[src/rtl/eth_pe_checksum_insert.sv]
// Store-and-forward header buffer that replays a captured IP/ICMP header with the
// generator's checksum written big-endian at a programmable byte offset.
module eth_pe_checksum_insert #(
  parameter int unsigned BUF_DEPTH = 64,
  parameter int unsigned ADDR_W    = 6
) (
  input  logic              pe_clk,
  input  logic              pe_rstn,
  input  logic              pe_logic_clr,
  input  logic              in_start,
  input  logic [ADDR_W-1:0] cksum_offset,
  input  logic              in_valid,
  input  logic [7:0]        in_data,
  input  logic              in_last,
  output logic              in_ready,
  input  logic [15:0]       hw_checksum_in,
  input  logic              hw_checksum_done,
  output logic              out_valid,
  output logic [7:0]        out_data,
  output logic              out_last,
  input  logic              out_ready,
  output logic              insert_done,
  output logic              err_overflow,
  output logic              err_offset
);

  localparam int unsigned CNT_W = ADDR_W + 1;

  localparam logic [1:0] S_IDLE    = 2'd0;
  localparam logic [1:0] S_CAPTURE = 2'd1;
  localparam logic [1:0] S_WAIT    = 2'd2;
  localparam logic [1:0] S_DRAIN   = 2'd3;

  logic [1:0]        state_q, state_d;
  logic [CNT_W-1:0]  wr_ptr_q, wr_ptr_d;
  logic [CNT_W-1:0]  rd_ptr_q, rd_ptr_d;
  logic [CNT_W-1:0]  len_q, len_d;
  logic [ADDR_W-1:0] off_q, off_d;
  logic [15:0]       cksum_q, cksum_d;
  logic              cksum_seen_q, cksum_seen_d;
  logic              in_ready_q, in_ready_d;
  logic              out_valid_q, out_valid_d;
  logic [7:0]        out_data_q, out_data_d;
  logic              out_last_q, out_last_d;
  logic              insert_done_q, insert_done_d;
  logic              err_overflow_q, err_overflow_d;
  logic              err_offset_q, err_offset_d;
  logic              mem_we_c;
  logic              load_c;
  logic              accept_c;
  logic              buf_full_c;
  logic [7:0]        hdr_mem_q [BUF_DEPTH];

  assign buf_full_c = (wr_ptr_q == CNT_W'(BUF_DEPTH));
  assign accept_c   = out_valid_q & out_ready;

  always_comb begin
    state_d        = state_q;
    wr_ptr_d       = wr_ptr_q;
    rd_ptr_d       = rd_ptr_q;
    len_d          = len_q;
    off_d          = off_q;
    cksum_d        = cksum_q;
    cksum_seen_d   = cksum_seen_q;
    out_valid_d    = out_valid_q;
    out_data_d     = out_data_q;
    out_last_d     = out_last_q;
    insert_done_d  = insert_done_q;
    err_overflow_d = err_overflow_q;
    err_offset_d   = err_offset_q;
    mem_we_c       = 1'b0;
    load_c         = 1'b0;

    // First done pulse seen outside IDLE wins; later changes on the bus are ignored.
    if (state_q != S_IDLE && hw_checksum_done && !cksum_seen_q) begin
      cksum_d      = hw_checksum_in;
      cksum_seen_d = 1'b1;
    end

    case (state_q)
      S_IDLE: begin
        if (in_start) begin
          wr_ptr_d       = '0;
          err_overflow_d = 1'b0;
          err_offset_d   = 1'b0;
          insert_done_d  = 1'b0;
          cksum_seen_d   = 1'b0;
          off_d          = cksum_offset;
          state_d        = S_CAPTURE;
        end
      end
      S_CAPTURE: begin
        if (in_valid) begin
          if (buf_full_c) begin
            err_overflow_d = 1'b1;
          end else begin
            mem_we_c = 1'b1;
            wr_ptr_d = wr_ptr_q + CNT_W'(1);
          end
          if (in_last) begin
            len_d   = buf_full_c ? wr_ptr_q : wr_ptr_q + CNT_W'(1);
            state_d = S_WAIT;
          end
        end
      end
      S_WAIT: begin
        if (cksum_seen_q || hw_checksum_done) begin
          err_offset_d = ((CNT_W'(off_q) + CNT_W'(1)) >= len_q);
          rd_ptr_d     = '0;
          state_d      = S_DRAIN;
        end
      end
      default: begin
        load_c = (!out_valid_q || out_ready) && (rd_ptr_q < len_q);
        if (load_c) begin
          out_valid_d = 1'b1;
          out_last_d  = (rd_ptr_q == len_q - CNT_W'(1));
          rd_ptr_d    = rd_ptr_q + CNT_W'(1);
          if (!err_offset_q && rd_ptr_q == CNT_W'(off_q)) begin
            out_data_d = cksum_q[15:8];
          end else if (!err_offset_q && rd_ptr_q == CNT_W'(off_q) + CNT_W'(1)) begin
            out_data_d = cksum_q[7:0];
          end else begin
            out_data_d = hdr_mem_q[rd_ptr_q[ADDR_W-1:0]];
          end
        end else if (accept_c) begin
          out_valid_d = 1'b0;
        end
        if (accept_c && out_last_q) begin
          out_valid_d   = 1'b0;
          out_last_d    = 1'b0;
          insert_done_d = 1'b1;
          state_d       = S_IDLE;
        end
      end
    endcase

    // Synchronous clear aborts any capture or drain without emitting out_last.
    if (pe_logic_clr) begin
      state_d        = S_IDLE;
      wr_ptr_d       = '0;
      rd_ptr_d       = '0;
      len_d          = '0;
      off_d          = '0;
      cksum_d        = '0;
      cksum_seen_d   = 1'b0;
      out_valid_d    = 1'b0;
      out_data_d     = '0;
      out_last_d     = 1'b0;
      insert_done_d  = 1'b0;
      err_overflow_d = 1'b0;
      err_offset_d   = 1'b0;
      mem_we_c       = 1'b0;
    end

    in_ready_d = (state_d == S_CAPTURE);
  end

  always_ff @(posedge pe_clk or negedge pe_rstn) begin
    if (!pe_rstn) begin
      state_q        <= S_IDLE;
      wr_ptr_q       <= '0;
      rd_ptr_q       <= '0;
      len_q          <= '0;
      off_q          <= '0;
      cksum_q        <= '0;
      cksum_seen_q   <= 1'b0;
      in_ready_q     <= 1'b0;
      out_valid_q    <= 1'b0;
      out_data_q     <= '0;
      out_last_q     <= 1'b0;
      insert_done_q  <= 1'b0;
      err_overflow_q <= 1'b0;
      err_offset_q   <= 1'b0;
    end else begin
      state_q        <= state_d;
      wr_ptr_q       <= wr_ptr_d;
      rd_ptr_q       <= rd_ptr_d;
      len_q          <= len_d;
      off_q          <= off_d;
      cksum_q        <= cksum_d;
      cksum_seen_q   <= cksum_seen_d;
      in_ready_q     <= in_ready_d;
      out_valid_q    <= out_valid_d;
      out_data_q     <= out_data_d;
      out_last_q     <= out_last_d;
      insert_done_q  <= insert_done_d;
      err_overflow_q <= err_overflow_d;
      err_offset_q   <= err_offset_d;
    end
  end

  // Header storage only; no reset needed since reads never pass the captured length.
  always_ff @(posedge pe_clk) begin
    if (mem_we_c) begin
      hdr_mem_q[wr_ptr_q[ADDR_W-1:0]] <= in_data;
    end
  end

  assign in_ready     = in_ready_q;
  assign out_valid    = out_valid_q;
  assign out_data     = out_data_q;
  assign out_last     = out_last_q;
  assign insert_done  = insert_done_q;
  assign err_overflow = err_overflow_q;
  assign err_offset   = err_offset_q;

endmodule

[config.mk]
export PLATFORM = ihp-sg13g2
export DESIGN_NAME = eth_pe_checksum_insert
export DESIGN_NICKNAME = d
export VERILOG_FILES = /design/src/rtl/eth_pe_checksum_insert.sv
export SDC_FILE = /design/constraint.sdc
export NUM_CORES = 1
export LEC_CHECK = 0
export BUFFER_PORTS_ARGS = -buffer_cell sg13g2_buf_4
export CORE_ASPECT_RATIO = 1.5
export CORE_MARGIN = 20
export CORE_UTILIZATION = 48
export DETAILED_ROUTE_END_ITERATION = 8
export GPL_ROUTABILITY_DRIVEN = 0
export GPL_TIMING_DRIVEN = 0
export PLACE_DENSITY = 0.66
export SETUP_SLACK_MARGIN = 0.15
export SYNTH_ARGS = -nofsm -noshare
export SYNTH_HDL_FRONTEND = slang
export SYNTH_SLANG_ARGS = --single-unit
[constraint.sdc]
create_clock -name pe_clk -period 4.6 [get_ports pe_clk]
set_clock_uncertainty 0.15 [all_clocks]
set_input_delay 0.69 -clock pe_clk [delete_from_list [all_inputs] [get_ports pe_clk]]
set_output_delay 0.69 -clock pe_clk [all_outputs]
set_load 0.01 [all_outputs]
### Yosys cells after proc, flatten, opt, wreduce, memory -nomap -nowiden

Memories as Yosys holds them, arrays and structs flattened.
Cells that the tools add are included.

* equality and inequality tests: 14
* bitwise operators: 1
* multiplexer cells: 60
* order comparisons: 2
* add/sub/neg operators: 4
* reduce and logical (&&, ||, !) cells: 39

Operator list (count)
* 2-to-1 mux 7 bit: 11
* 2-to-1 mux 8 bit: 5
* 2-to-1 mux 16 bit: 2
* one-hot mux 7 bit (2 select lines): 2
* 2-to-1 mux 1 bit: 27
* 2-to-1 mux 6 bit: 3
* nonzero test 2 bit: 8
* AND reduction 3 bit: 5
* nonzero test 3 bit: 5
* adder 7 x 1 -> 7 bit, second input constant: 2
* equality test 7 bit: 2
* 2-to-1 mux 2 bit: 6
* inequality test 3 bit, second input constant: 4
* AND reduction 2 bit: 4
* adder 6 x 1 -> 7 bit, second input constant: 1
* equality test 7 x 6 -> 1 bit: 1
* equality test 7 bit, second input constant: 1
* >= comparator 7 bit: 1
* < comparator 7 bit: 1
* subtractor 7 x 1 -> 7 bit, second input constant: 1
* logical AND 1 bit: 6
* inequality test 2 x 1 -> 1 bit, second input constant: 3
* one-hot mux 1 bit (2 select lines): 3
* one-hot mux 2 bit (3 select lines): 1
* 10 further kinds: 15

* memories kept: 1
* RAM bits: 512
* word-level logic and storage cells: 135
* flip-flop bits (word level): 60
* bits of input ports: 38
* output and inout bits: 14

Memory list
* hdr_mem_q: words 64, bits a word 8, read ports 1, clocked after memory_dff 0, write ports 1, line 52 `logic [7:0] hdr_mem_q [BUF_DEPTH];`

### Depth between registers and ports, before layout

Gate-level depths: netlist of run 1.

* word-level depth: 8
* depth in mapped cells: 12
* mapped depth without buffers: 8

### Worst setup path before layout of run 1

Ideal clock, no wire load.

* path kind: input to register
* start point: in pe_logic_clr
* end point: mem hdr_mem_q[56][4]
* path slack: 2609 ps
* library setup time: 118 ps
* buffers on the path: 4
* data arrival time: 1723 ps
* data required time: 4332 ps
* stages: 10
* path through: buf_8 -> or2_1 -> buf_4 -> nor2_2 -> nand2_2 -> nor4_2 -> buf_4 -> nand4_1 -> buf_4 -> mux2_1

* word-level cells in the longest chain between the ends: 3

RTL lines
* start: declaration: line 9 `input logic pe_logic_clr,`
* 2-to-1 mux 1 bit: line 139 `if (pe_logic_clr) begin`
* 2-to-1 mux 1 bit: line 195 `if (mem_we_c) begin`
* 2-to-1 mux 1 bit (not written as such): line 196 `hdr_mem_q[wr_ptr_q[ADDR_W-1:0]] <= in_data;`
* end: declaration: line 52

No other way between the ends.

### Worst setup path in the final report of run 1

* start point: reg rd_ptr_q[0]
* end point: reg out_data_q[4] (netlist: out_data[4])

* word-level cells in the longest chain between the ends: 7
* elaborated cells between the ends (all ways): 14
* those cells by class: order compare: 1; eq/ne: 2; mux: 5; reduce/logical: 5; memory: 1

RTL lines
* start: declaration: line 36 `logic [CNT_W-1:0] rd_ptr_q, rd_ptr_d;`
* start signal: assignment: line 178 `rd_ptr_q <= rd_ptr_d;`
* parallel branches: the longest is 7 deep, another holds memory (64 x 8 bit)
* end signal: assignment: line 185 `out_data_q <= out_data_d;`
* end: declaration: line 43 `logic [7:0] out_data_q, out_data_d;`

Parallel ways; which one is timed is not known. The select of a mux whose other input is x is not followed.
A chain may end at the register's enable or synchronous reset.

==> summary.txt, run 1 <==
Outcome
  • Status: finished, violations left
  • Failing checks: fanout limit

Detailed routing
  • Avg WL per Cell: 49.0 microns
  • WL Metal2: 72600 microns
  • Final ANT Viol Nets: 0
  • Vias: 21.0k
  • Final wirelength: roughly 150000 microns
  • Metal4 Wirelength: 18700 microns
  • Initial DRT Pass Iterations: 5
  • Remaining DRCs: 0
  • Vias/cell: around 7.0
  • DR WL Metal3: 55800 microns
  • Initial DRC Count: ~2.2k

Power
  • Overall power: 11.9 mW
  • Switch share: 15.9%
  • Leakage Power: 3140 nW
  • Reg power frac: 57.4%
  • Power share of the combinational group: 3.6%
  • Power Density: 196 nW/um^2
  • Int Pwr: 10.0 mW
  • Switch Pwr: 1.89 mW
  • Clock share of power: between 30 and 40%
  • Max IR drop VDD: 3.88 mV

Setup path
  • Worst EP arrival: about 4.3 ns
  • CP Capture Type: flop
  • Kind of critical path: flop to flop
  • Worst Path Required: approximately 4.7 ns
  • CP Launch Type: flop
  • Critical path peak fanout: 8

Yosys
  • Syn Area/Cell: around 23 sq um
  • Post-synth top cells: dfrbpq_1, mux2_1, nand2_1
  • Dominant cell type by area after synthesis: dfrbpq_1
  • Most numerous cell in the Yosys netlist: dfrbpq_1
  • Register area share after synthesis: about 55%
  • Gate Count Post-Synth: roughly 2.2k
  • Post-synth top area share: 54.8%
  • Ranking of synthesized cells by area: dfrbpq_1, mux2_1, mux4_1
  • Dominant synthesized flop cell: dfrbpq_1
  • Distinct cell type count after synthesis: 38
  • Post-Syn Area: about 51000 sq um
  • Yosys warning count: 1
  • Yosys reg bits: 572

Timing
  • PnR worst setup slack: 0.343 ns
  • Fin. max-slew vios: 0
  • Setup repair after global routing missed its margin: false
  • Slew margin rel.: 72.6%
  • WHS: between 0.1 and 0.15 ns
  • Max-fanout violation count: 1
  • Final setup viols: 0
  • Final Hold Violating Endpoints: 0
  • Setup TNS Final: 0 ns
  • Crit share post-route: 92.5%
  • Fmax: 235 MHz
  • Minimum clock period after layout: roughly 4.3 ns
  • Worst-margin pin slew: a little under 0.7 ns

Clock tree
  • CTS root buf: buf_16
  • Post_cts resized: 0
  • TritonCTS buffer count: 89
  • Post-CTS setup buffer count: 0
  • H-tree depth: 4
  • CTS sink count: 572
  • TritonCTS clock tree: built
  • CTS hold repair buffers: 0
  • CTS max path bufs: 3
  • Worst-path clk slew: 0.03 ns
  • Clk Latency, worst-skew pair: 0.33 ns

Cells and area
  • # fillers: 5121
  • Ratio of cells with drive above 1 in the final layout: 10.2%
  • Reg area: 28000 sq um
  • Final nets: 3050
  • Post-route design area: just over 60000 sq um
  • Area growth from synthesis to layout: 19.2%
  • Area of the multi-input gates: 20300 sq um

Global route
  • Number of global-route vias before repair: 20.7k
  • First-pass GRT wire length: roughly 200000 microns
  • Global route overflow: 0
  • Initial antenna violation count: 3
  • Largest net degree at the start of global routing: 17
  • GRT Total Usage: between 10% and 20%

Floorplanning
  • Die area: 135000 sq um
  • Die extent in x: 306 microns
  • Num rows: 104
  • Die Ht: 440 microns
  • IO Pins: 52
  • Core Region: approximately 100000 sq um
  • Initial core utilization: between 40% and 50%
  • TAP cells: 0

Placed design
  • Port bufs: 41
  • Post-DP HPWL: 116000 microns
  • Placed Area: about 56000 sq um
  • DP Worst Slack: 0.341 ns

Worst hold path
  • Worst min path class: flop to flop

Flow run
  • Max Cap Viol: 0
[per-stage QoR]
step	std cells	util (%)
CTS	3019	58.2
floorplan	2734	-
detailed placement	2921	54.0
finish	3021	58.2
global route	3019	58.2
global placement	2775	53.0
[final cells by class]
class | instances | share of cell area, %
sequential | 572 | 46.0
antenna | 2 | 0.0179
multi-input combinational | 1370 | 33.4
inverter | 22 | 0.203
clock buffer | 97 | 7.23
clock inverter | 1 | 0.0179
timing repair buffer | 187 | 2.72
buffer | 258 | 4.29
tie | 512 | 6.10
[logic make-up after synthesis]
family | count (synthesis) | synth area share [%]
compound gates | 270 | 5.36
xor+xnor | 18 | 0.511
buf+inv | 280 | 5.35
flops | 572 | 54.8
mux | 649 | 26.6
other cells | 1 | 0.0142
simple gates | 433 | 7.27
[state kept, by name (all words and copies together) (netlist names)]
name / flops
out_last: 1
in_ready: 1
out_valid: 1
insert_done: 1
rd_ptr_q: 7
out_data: 8
state_q: 2
cksum_seen_q: 1
off_q: 6
wr_ptr_q: 7
err_offset: 1
cksum_q: 16
err_overflow: 1
hdr_mem_q: 512
len_q: 7
[cells in the final DEF, fill, tap and decap left out, drive strengths merged]
cell type	n
and2	31
and3	4
a221oi	28
nand3	31
dfrbpq	572
nor3	23
nand3b	4
a21oi	99
a21o	16
or3	4
xnor2	9
mux4	92
a22oi	42
tiehi	512
o21ai	85
or2	18
inv	23
antennanp	2
nor4	14
nor2	98
nor2b	19
nand2	122
mux2	557
nand4	11
nand2b	52
and4	2
xor2	9
buf	542
[power groups by stage]
stage | logic (mW) | clock network, mW | registers (mW)
4_1_cts | 0.419 | 4.62 | 6.83
3_5_place_dp | 0.417 | 0 | 6.89
5_1_grt | 0.466 | 4.79 | 6.83
3_3_place_gp | 0.378 | 0 | 6.88
2_1_floorplan | 0.244 | 0 | 6.88
6_report | 0.434 | 4.64 | 6.83
[layer usage]
layer	vias to the layer above	global-route usage [%]	share of wire [%]
Metal1	9559	-	-
Metal2	10200	35.3	49
Metal3	1223	19.0	38
Metal4	73	3.87	13
Metal5	-	0.173	0.57
[critical path, stage by stage (launching register included)]
cell      delay (ns)
dfrbpq_1        0.17
buf_4           0.09
buf_1           0.19
buf_8           0.15
buf_1           0.51
buf_8           0.22
buf_1           0.46
buf_2           0.30
buf_1           0.40
buf_4           0.24
buf_1           0.33
a22oi_1         0.24
a221oi_1        0.34
or2_1           0.15
o21ai_1         0.10
nand2_1         0.05
[final timing paths]
check	start	end	slack (ns)	cells past startpoint
max in group asynchronous	pe_rstn	in_ready$_DFF_PN0_	2.49	6
max reg2reg	rd_ptr_q[0]$_DFFE_PN0P_	out_data[4]$_DFFE_PN0P_	0.34	15
min reg2reg	err_overflow$_DFFE_PN0P_	err_overflow$_DFFE_PN0P_	0.14	2
min	err_overflow$_DFFE_PN0P_	err_overflow$_DFFE_PN0P_	0.14	2
max	rd_ptr_q[0]$_DFFE_PN0P_	out_data[4]$_DFFE_PN0P_	0.34	15
min in group asynchronous	pe_rstn	cksum_q[9]$_DFFE_PN0P_	0.62	2
Power figures use the tool's default switching activity.
==> run 2: changes to the inputs <==
--- a/config.mk
+++ b/config.mk
@@ -12,7 +12,7 @@
 export DETAILED_ROUTE_END_ITERATION = 8
 export GPL_ROUTABILITY_DRIVEN = 0
 export GPL_TIMING_DRIVEN = 0
-export PLACE_DENSITY = 0.66
+export PLACE_DENSITY = 0.78
 export SETUP_SLACK_MARGIN = 0.15
 export SYNTH_ARGS = -nofsm -noshare
 export SYNTH_HDL_FRONTEND = slang
==> run 2 against run 1 <==
Compared with the run above:
- the run still ends with fanout limit unresolved
- final cell count barely moved
- sequential cell count is the same
- register-to-register slack better by 0.31 ns
- global-route usage down 0.33 points
- setup slack better by 0.31 ns
- via count is 3.7% higher
- count of clock-buffer cells in the layout unchanged
- design area about the same
- sequential share of layout area about the same
- die area stayed put
- hold slack got worse by 0.0050 ns
- sequential power is essentially flat
- critical path type unchanged
- critical endpoint is now out_data[2]$_DFFE_PN0P_
==> summary.txt, run 2 (synthesis results as in run 1) <==
Power
  • Overall power: around 12 mW
  • Leakage Power: 3160 nW
  • Max IR drop VDD: 5.92 mV
  • Power Density: 195 nW/um^2

Floorplanning
  • Die area: 135000 sq um
  • Die extent in x: roughly 300 microns
  • TAP cells: 0
  • Initial core utilization: 48.9%
  • Core Region: 105000 sq um
  • Num rows: 104
  • IO Pins: 52
  • Die Ht: 440 microns

Timing
  • Max-fanout violation count: 1
  • Fin. max-slew vios: 0
  • Crit share post-route: 85.9%
  • PnR worst setup slack: approximately 0.65 ns
  • Slew margin rel.: 74.1%
  • Final Hold Violating Endpoints: 0
  • Minimum clock period after layout: 3.95 ns
  • Fmax: 253 MHz
  • Final setup viols: 0
  • Setup TNS Final: 0 ns
  • Setup repair after global routing missed its margin: false
  • Worst-margin pin slew: 0.650 ns

Global route
  • Initial antenna violation count: 0
  • GRT Total Usage: 13.8%
  • Global route overflow: 0
  • First-pass GRT wire length: 199000 microns
  • Number of global-route vias before repair: 21.1k
  • Largest net degree at the start of global routing: 17

Clock tree
  • CTS max path bufs: 3
  • CTS sink count: roughly 570
  • TritonCTS clock tree: built
  • TritonCTS buffer count: 89
  • CTS hold repair buffers: 0
  • Worst-path clk slew: about 0.02 ns
  • Post_cts resized: 0
  • Clk Latency, worst-skew pair: 0.33 ns
  • H-tree depth: 4
  • Post-CTS setup buffer count: 0
  • CTS root buf: buf_16

Outcome
  • Failing checks: fanout limit
  • Status: finished, violations left

Setup path
  • CP cell instances: buf_4, buf_8, buf_1, buf_4, buf_1, buf_4, buf_1, buf_2, buf_1, mux4_1, mux2_1, a221oi_1, o21ai_1
  • Crit-path slowest cell: buf_1
  • Worst EP arrival: 4.00 ns
  • Critical path peak fanout: 8
  • Slowest cell delay on critical path: 0.44 ns
  • CP Capture Type: flop
  • CP dominant cell by count: buf_1
  • CP Launch Type: flop
  • Worst Path Required: 4.65 ns
  • Kind of critical path: flop to flop

Cells and area
  • Commonest non-fill, non-tap cells in the layout: dfrbpq_1, mux2_1, tiehi
  • Final nets: 3049
  • Area growth from synthesis to layout: 19.1%
  • Most common cell after layout, fill and taps aside: dfrbpq_1
  • # fillers: 5021
  • Largest register FFs: 512
  • Ratio of cells with drive above 1 in the final layout: ~10%
  • Non-filler cells, final: 3019

Placed design
  • Post-DP HPWL: roughly 110000 microns
  • Port bufs: 41
  • Placed cells: roughly 2.9k
  • DP Worst Slack: 0.691 ns

Detailed routing
  • Vias/cell: 7.22
  • Final ANT Viol Nets: 0
  • Vias: between 20k and 25k
  • Initial DRC Count: 2056
  • Avg WL per Cell: 48.1 microns
  • Initial DRT Pass Iterations: 5
  • Final wirelength: 145000 microns
  • Remaining DRCs: 0

Worst hold path
  • Worst min path class: flop to flop

Flow run
  • Max Cap Viol: 0
[run 2: cell types whose count changed in the layout (fill, tap and decap cells not counted)]
| cell | delta |
|---|---|
| buf_1 | -1 |
| antennanp | -1 |
[run 2: stage by stage]
| step | hold slack, ns | cell area [sq um] | utilization, % |
|---|---|---|---|
| final | 0.136 | 60900 | 58.2 |
| after global routing | 0.145 | 60900 | 58.2 |
| after CTS | 0.140 | 60900 | 58.2 |
| after detailed placement | 0.131 | 56400 | 54.0 |
| after global placement | 0.135 | 55400 | 53.0 |
| after floorplan | 0.125 | 54800 | - |
[run 2: where the power goes]
group | internal (mW) | switching [mW]
clock | 3.06 | 1.55
combinational | 0.142 | 0.289
sequential | 6.81 | 0.0197
total | 10.0 | 1.86
[run 2: path summary, 6_finish.rpt]
| path | start | to | slack (ns) | cells after the start |
|---|---|---|---|---|
| worst min register to register | err_overflow$_DFFE_PN0P_ | err_overflow$_DFFE_PN0P_ | 0.14 | 2 |
| worst min-delay path | err_overflow$_DFFE_PN0P_ | err_overflow$_DFFE_PN0P_ | 0.14 | 2 |
| min in group asynchronous | pe_rstn | rd_ptr_q[6]$_DFFE_PN0P_ | 0.57 | 2 |
| max in group asynchronous | pe_rstn | wr_ptr_q[0]$_DFFE_PN0P_ | 3.07 | 4 |
| worst max register to register | rd_ptr_q[1]$_DFFE_PN0P_ | out_data[2]$_DFFE_PN0P_ | 0.65 | 13 |
| worst max-delay path | rd_ptr_q[1]$_DFFE_PN0P_ | out_data[2]$_DFFE_PN0P_ | 0.65 | 13 |
[run 2: area by class of cell]
type                            count  area (sq um)  share of cell area, %
Antenna cell                        1          5.44                0.00894
Timing Repair Buffer              186          1650                   2.71
Clock buffer                       97          4400                   7.23
Multi-Input combinational cell   1370         20300                   33.4
Clock inverter                      1          10.9                 0.0179
Sequential cell                   572         28000                   46.0
Inverter                           22           123                  0.203
Buffer                            258          2610                   4.29
Tie cell                          512          3720                   6.11
[run 2: metal layers]
metal / up-vias / track usage (%) / wire length, microns / part of all wire [%]
Metal5: - / 0.0992 / 744 / 0.51
Metal1: 9557 / - / - / -
Metal4: 71 / 5.77 / 24500 / 17
Metal2: 10500 / 34.3 / 68900 / 47
Metal3: 1631 / 17.2 / 51000 / 35
[run 2: worst max-delay path: cells and delay by family, from the launching register on]
family	cells	cell delay (ns)
buf+inv	9	2.62
mux	2	0.39
compound gates	2	0.45
flops	1	0.17
==> run 3: changes to the inputs <==
--- a/config.mk
+++ b/config.mk
@@ -11,7 +11,6 @@
 export CORE_UTILIZATION = 48
 export DETAILED_ROUTE_END_ITERATION = 8
 export GPL_ROUTABILITY_DRIVEN = 0
-export GPL_TIMING_DRIVEN = 0
 export PLACE_DENSITY = 0.78
 export SETUP_SLACK_MARGIN = 0.15
 export SYNTH_ARGS = -nofsm -noshare
==> constraint.sdc (replaced) <==
create_clock -name pe_clk -period 3.9 [get_ports pe_clk]
set_clock_uncertainty 0.15 [all_clocks]
set_input_delay 0.585 -clock pe_clk [delete_from_list [all_inputs] [get_ports pe_clk]]
set_output_delay 0.585 -clock pe_clk [all_outputs]
set_load 0.01 [all_outputs]
==> run 3 against run 2 <==
Compared with the run above:
- the flow still finishes with violations (fanout limit)
- non-clock buffer count is 182 lower
- sequential share of layout area increased by 1.5 points
- final cell count shrank 6.1%
- clock power increased by 17%
- combinational power shrank 0.9%
- utilization down 1.9 points
- first-iteration DRC count shrank 35%
- design area is 3.2% lower
- critical path depth down 2
- wire length decreased by 26%
- via count fell by 11%
- largest power group unchanged
- highest routed layer unchanged
==> summary.txt, run 3 (synthesis results as in run 1) <==
Outcome
  • Status: finished, violations left
  • Failing checks: fanout limit

Placed design
  • Port bufs: 51
  • Post-DP HPWL: about 81000 microns

Global route
  • Initial antenna violation count: 0
  • GRT Total Usage: 10.2%
  • Number of global-route vias before repair: 19.3k
  • Global route overflow: 0
  • First-pass GRT wire length: between 150000 and 200000 microns
  • Largest net degree at the start of global routing: 17

Floorplanning
  • IO Pins: 52
  • Initial core utilization: between 40% and 50%
  • Core Region: between 100000 and 150000 sq um
  • Die Ht: 440 microns
  • Die extent in x: 306 microns
  • Die area: around 130000 sq um
  • Num rows: 104
  • TAP cells: 0

Setup path
  • Crit-path slowest cell: buf_1
  • Worst EP arrival: 2.75 ns
  • CP bufs+invs: 3
  • Worst path top cell family by delay: buffers and inverters
  • Slowest cell delay on critical path: 0.32 ns
  • Worst Path Required: between 3 and 4 ns
  • Kind of critical path: flop to flop
  • CP dominant cell by count: buf_1
  • CP Capture Type: flop
  • CP cell instances: buf_1, buf_1, buf_1, mux2_1, a221oi_1, a221oi_1, a21oi_1, mux4_1, nor2_1, o21ai_1, nand2_1
  • Critical path peak fanout: 8
  • CP Launch Type: flop

Cells and area
  • Most common cell after layout, fill and taps aside: dfrbpq_1
  • Commonest non-fill, non-tap cells in the layout: dfrbpq_1, mux2_1, tiehi
  • Ratio of cells with drive above 1 in the final layout: about 6.1%
  • Area growth from synthesis to layout: 15.3%
  • Largest register FFs: 512
  • Final nets: 2867
  • Inserted Diodes: 0

Worst hold path
  • Worst min path class: flop to flop

Timing
  • Setup TNS Final: 0 ns
  • Final Hold Violating Endpoints: 0
  • Worst-margin pin slew: 0.926 ns
  • Fmax: 370 MHz
  • Setup repair after global routing missed its margin: false
  • Final setup viols: 0
  • Max-fanout violation count: 1
  • Fin. max-slew vios: 0
  • Minimum clock period after layout: 2.70 ns
  • Slew margin rel.: 63.1%
  • Crit share post-route: between 60% and 70%

Detailed routing
  • Remaining DRCs: 0
  • Top layer in use: Metal5
  • WL Metal2: 57200 microns
  • Initial DRC Count: 1342
  • Initial DRT Pass Iterations: 5
  • Final ANT Viol Nets: 0
  • DR WL Metal3: 41000 microns
  • Metal4 Wirelength: 9570 microns
  • Final wirelength: 108000 microns
  • Vias: 19.4k
  • Vias/cell: 6.85
  • Avg WL per Cell: 38.0 microns

Clock tree
  • CTS max path bufs: 3
  • CTS root buf: buf_16
  • Post_cts resized: 0
  • TritonCTS clock tree: built
  • Clk Latency, worst-skew pair: 0.33 ns
  • H-tree depth: 4
  • CTS sink count: between 500 and 600
  • CTS hold repair buffers: 0
  • Post-CTS setup buffer count: 0
  • Worst-path clk slew: 0.03 ns
  • TritonCTS buffer count: 89

Flow run
  • Max Cap Viol: 0

Power
  • Max IR drop VDD: 4.31 mV
  • Overall power: 13.9 mW
  • Power Density: 236 nW/um^2
  • Leakage Power: around 3300 nW
==> run 3: final timing paths <==
| path | from | end | slack, ns | cells after the start |
|---|---|---|---|---|
| max | rd_ptr_q[2]$_DFFE_PN0P_ | out_data[4]$_DFFE_PN0P_ | 1.20 | 11 |
| min | err_overflow$_DFFE_PN0P_ | err_overflow$_DFFE_PN0P_ | 0.14 | 2 |
| max reg2reg | rd_ptr_q[2]$_DFFE_PN0P_ | out_data[4]$_DFFE_PN0P_ | 1.20 | 11 |
| min reg2reg | err_overflow$_DFFE_PN0P_ | err_overflow$_DFFE_PN0P_ | 0.14 | 2 |
| max in group asynchronous | pe_rstn | cksum_q[5]$_DFFE_PN0P_ | 2.28 | 5 |
| min in group asynchronous | pe_rstn | cksum_seen_q$_DFF_PN0_ | 0.33 | 1 |
==> run 3: worst min-delay path, delay by kind of cell, from the launching register on <==
kind             cells  cell delay (ns)
flip-flops           1             0.18
AND/OR/NAND/NOR      1             0.03
AO/OA/AOI/OAI        1             0.05
==> run 3: metal layers <==
| layer | up-vias | track usage (%) |
|---|---|---|
| Metal2 | 9285 | 26.9 |
| Metal1 | 9191 | - |
| Metal3 | 927 | 14.0 |
| Metal4 | 21 | 1.53 |
| Metal5 | - | 0 |
==> run 3: report_power, final <==
group	switching [mW]	internal [mW]
Clock	1.79	3.61
Combinational	0.279	0.149
Sequential	0.0290	8.04
Total	2.10	11.8
==> run 3: layout make-up <==
type | instances | area [sq um]
clock inverter | 1 | 10.9
clock buffer | 97 | 4400
sequential | 572 | 28000
fill | 5091 | 45700
inverter | 22 | 123
multi-input combinational | 1370 | 20300
timing repair buffer | 262 | 2280
tie | 512 | 3720
==> run 3: metrics by stage <==
step / utilization, % / hold slack [ns] / instances / area, sq um / worst slack (ns)
after floorplan: - / 0.125 / 2734 / 54800 / 2.01
after global placement: 52.1 / 0.138 / 2738 / 54500 / 1.18
after detailed placement: 52.1 / 0.139 / 2738 / 54500 / 1.21
after CTS: 56.3 / 0.148 / 2836 / 58900 / 1.25
after global routing: 56.3 / 0.162 / 2836 / 58900 / 1.07
final: 56.3 / 0.144 / 2836 / 58900 / 1.20
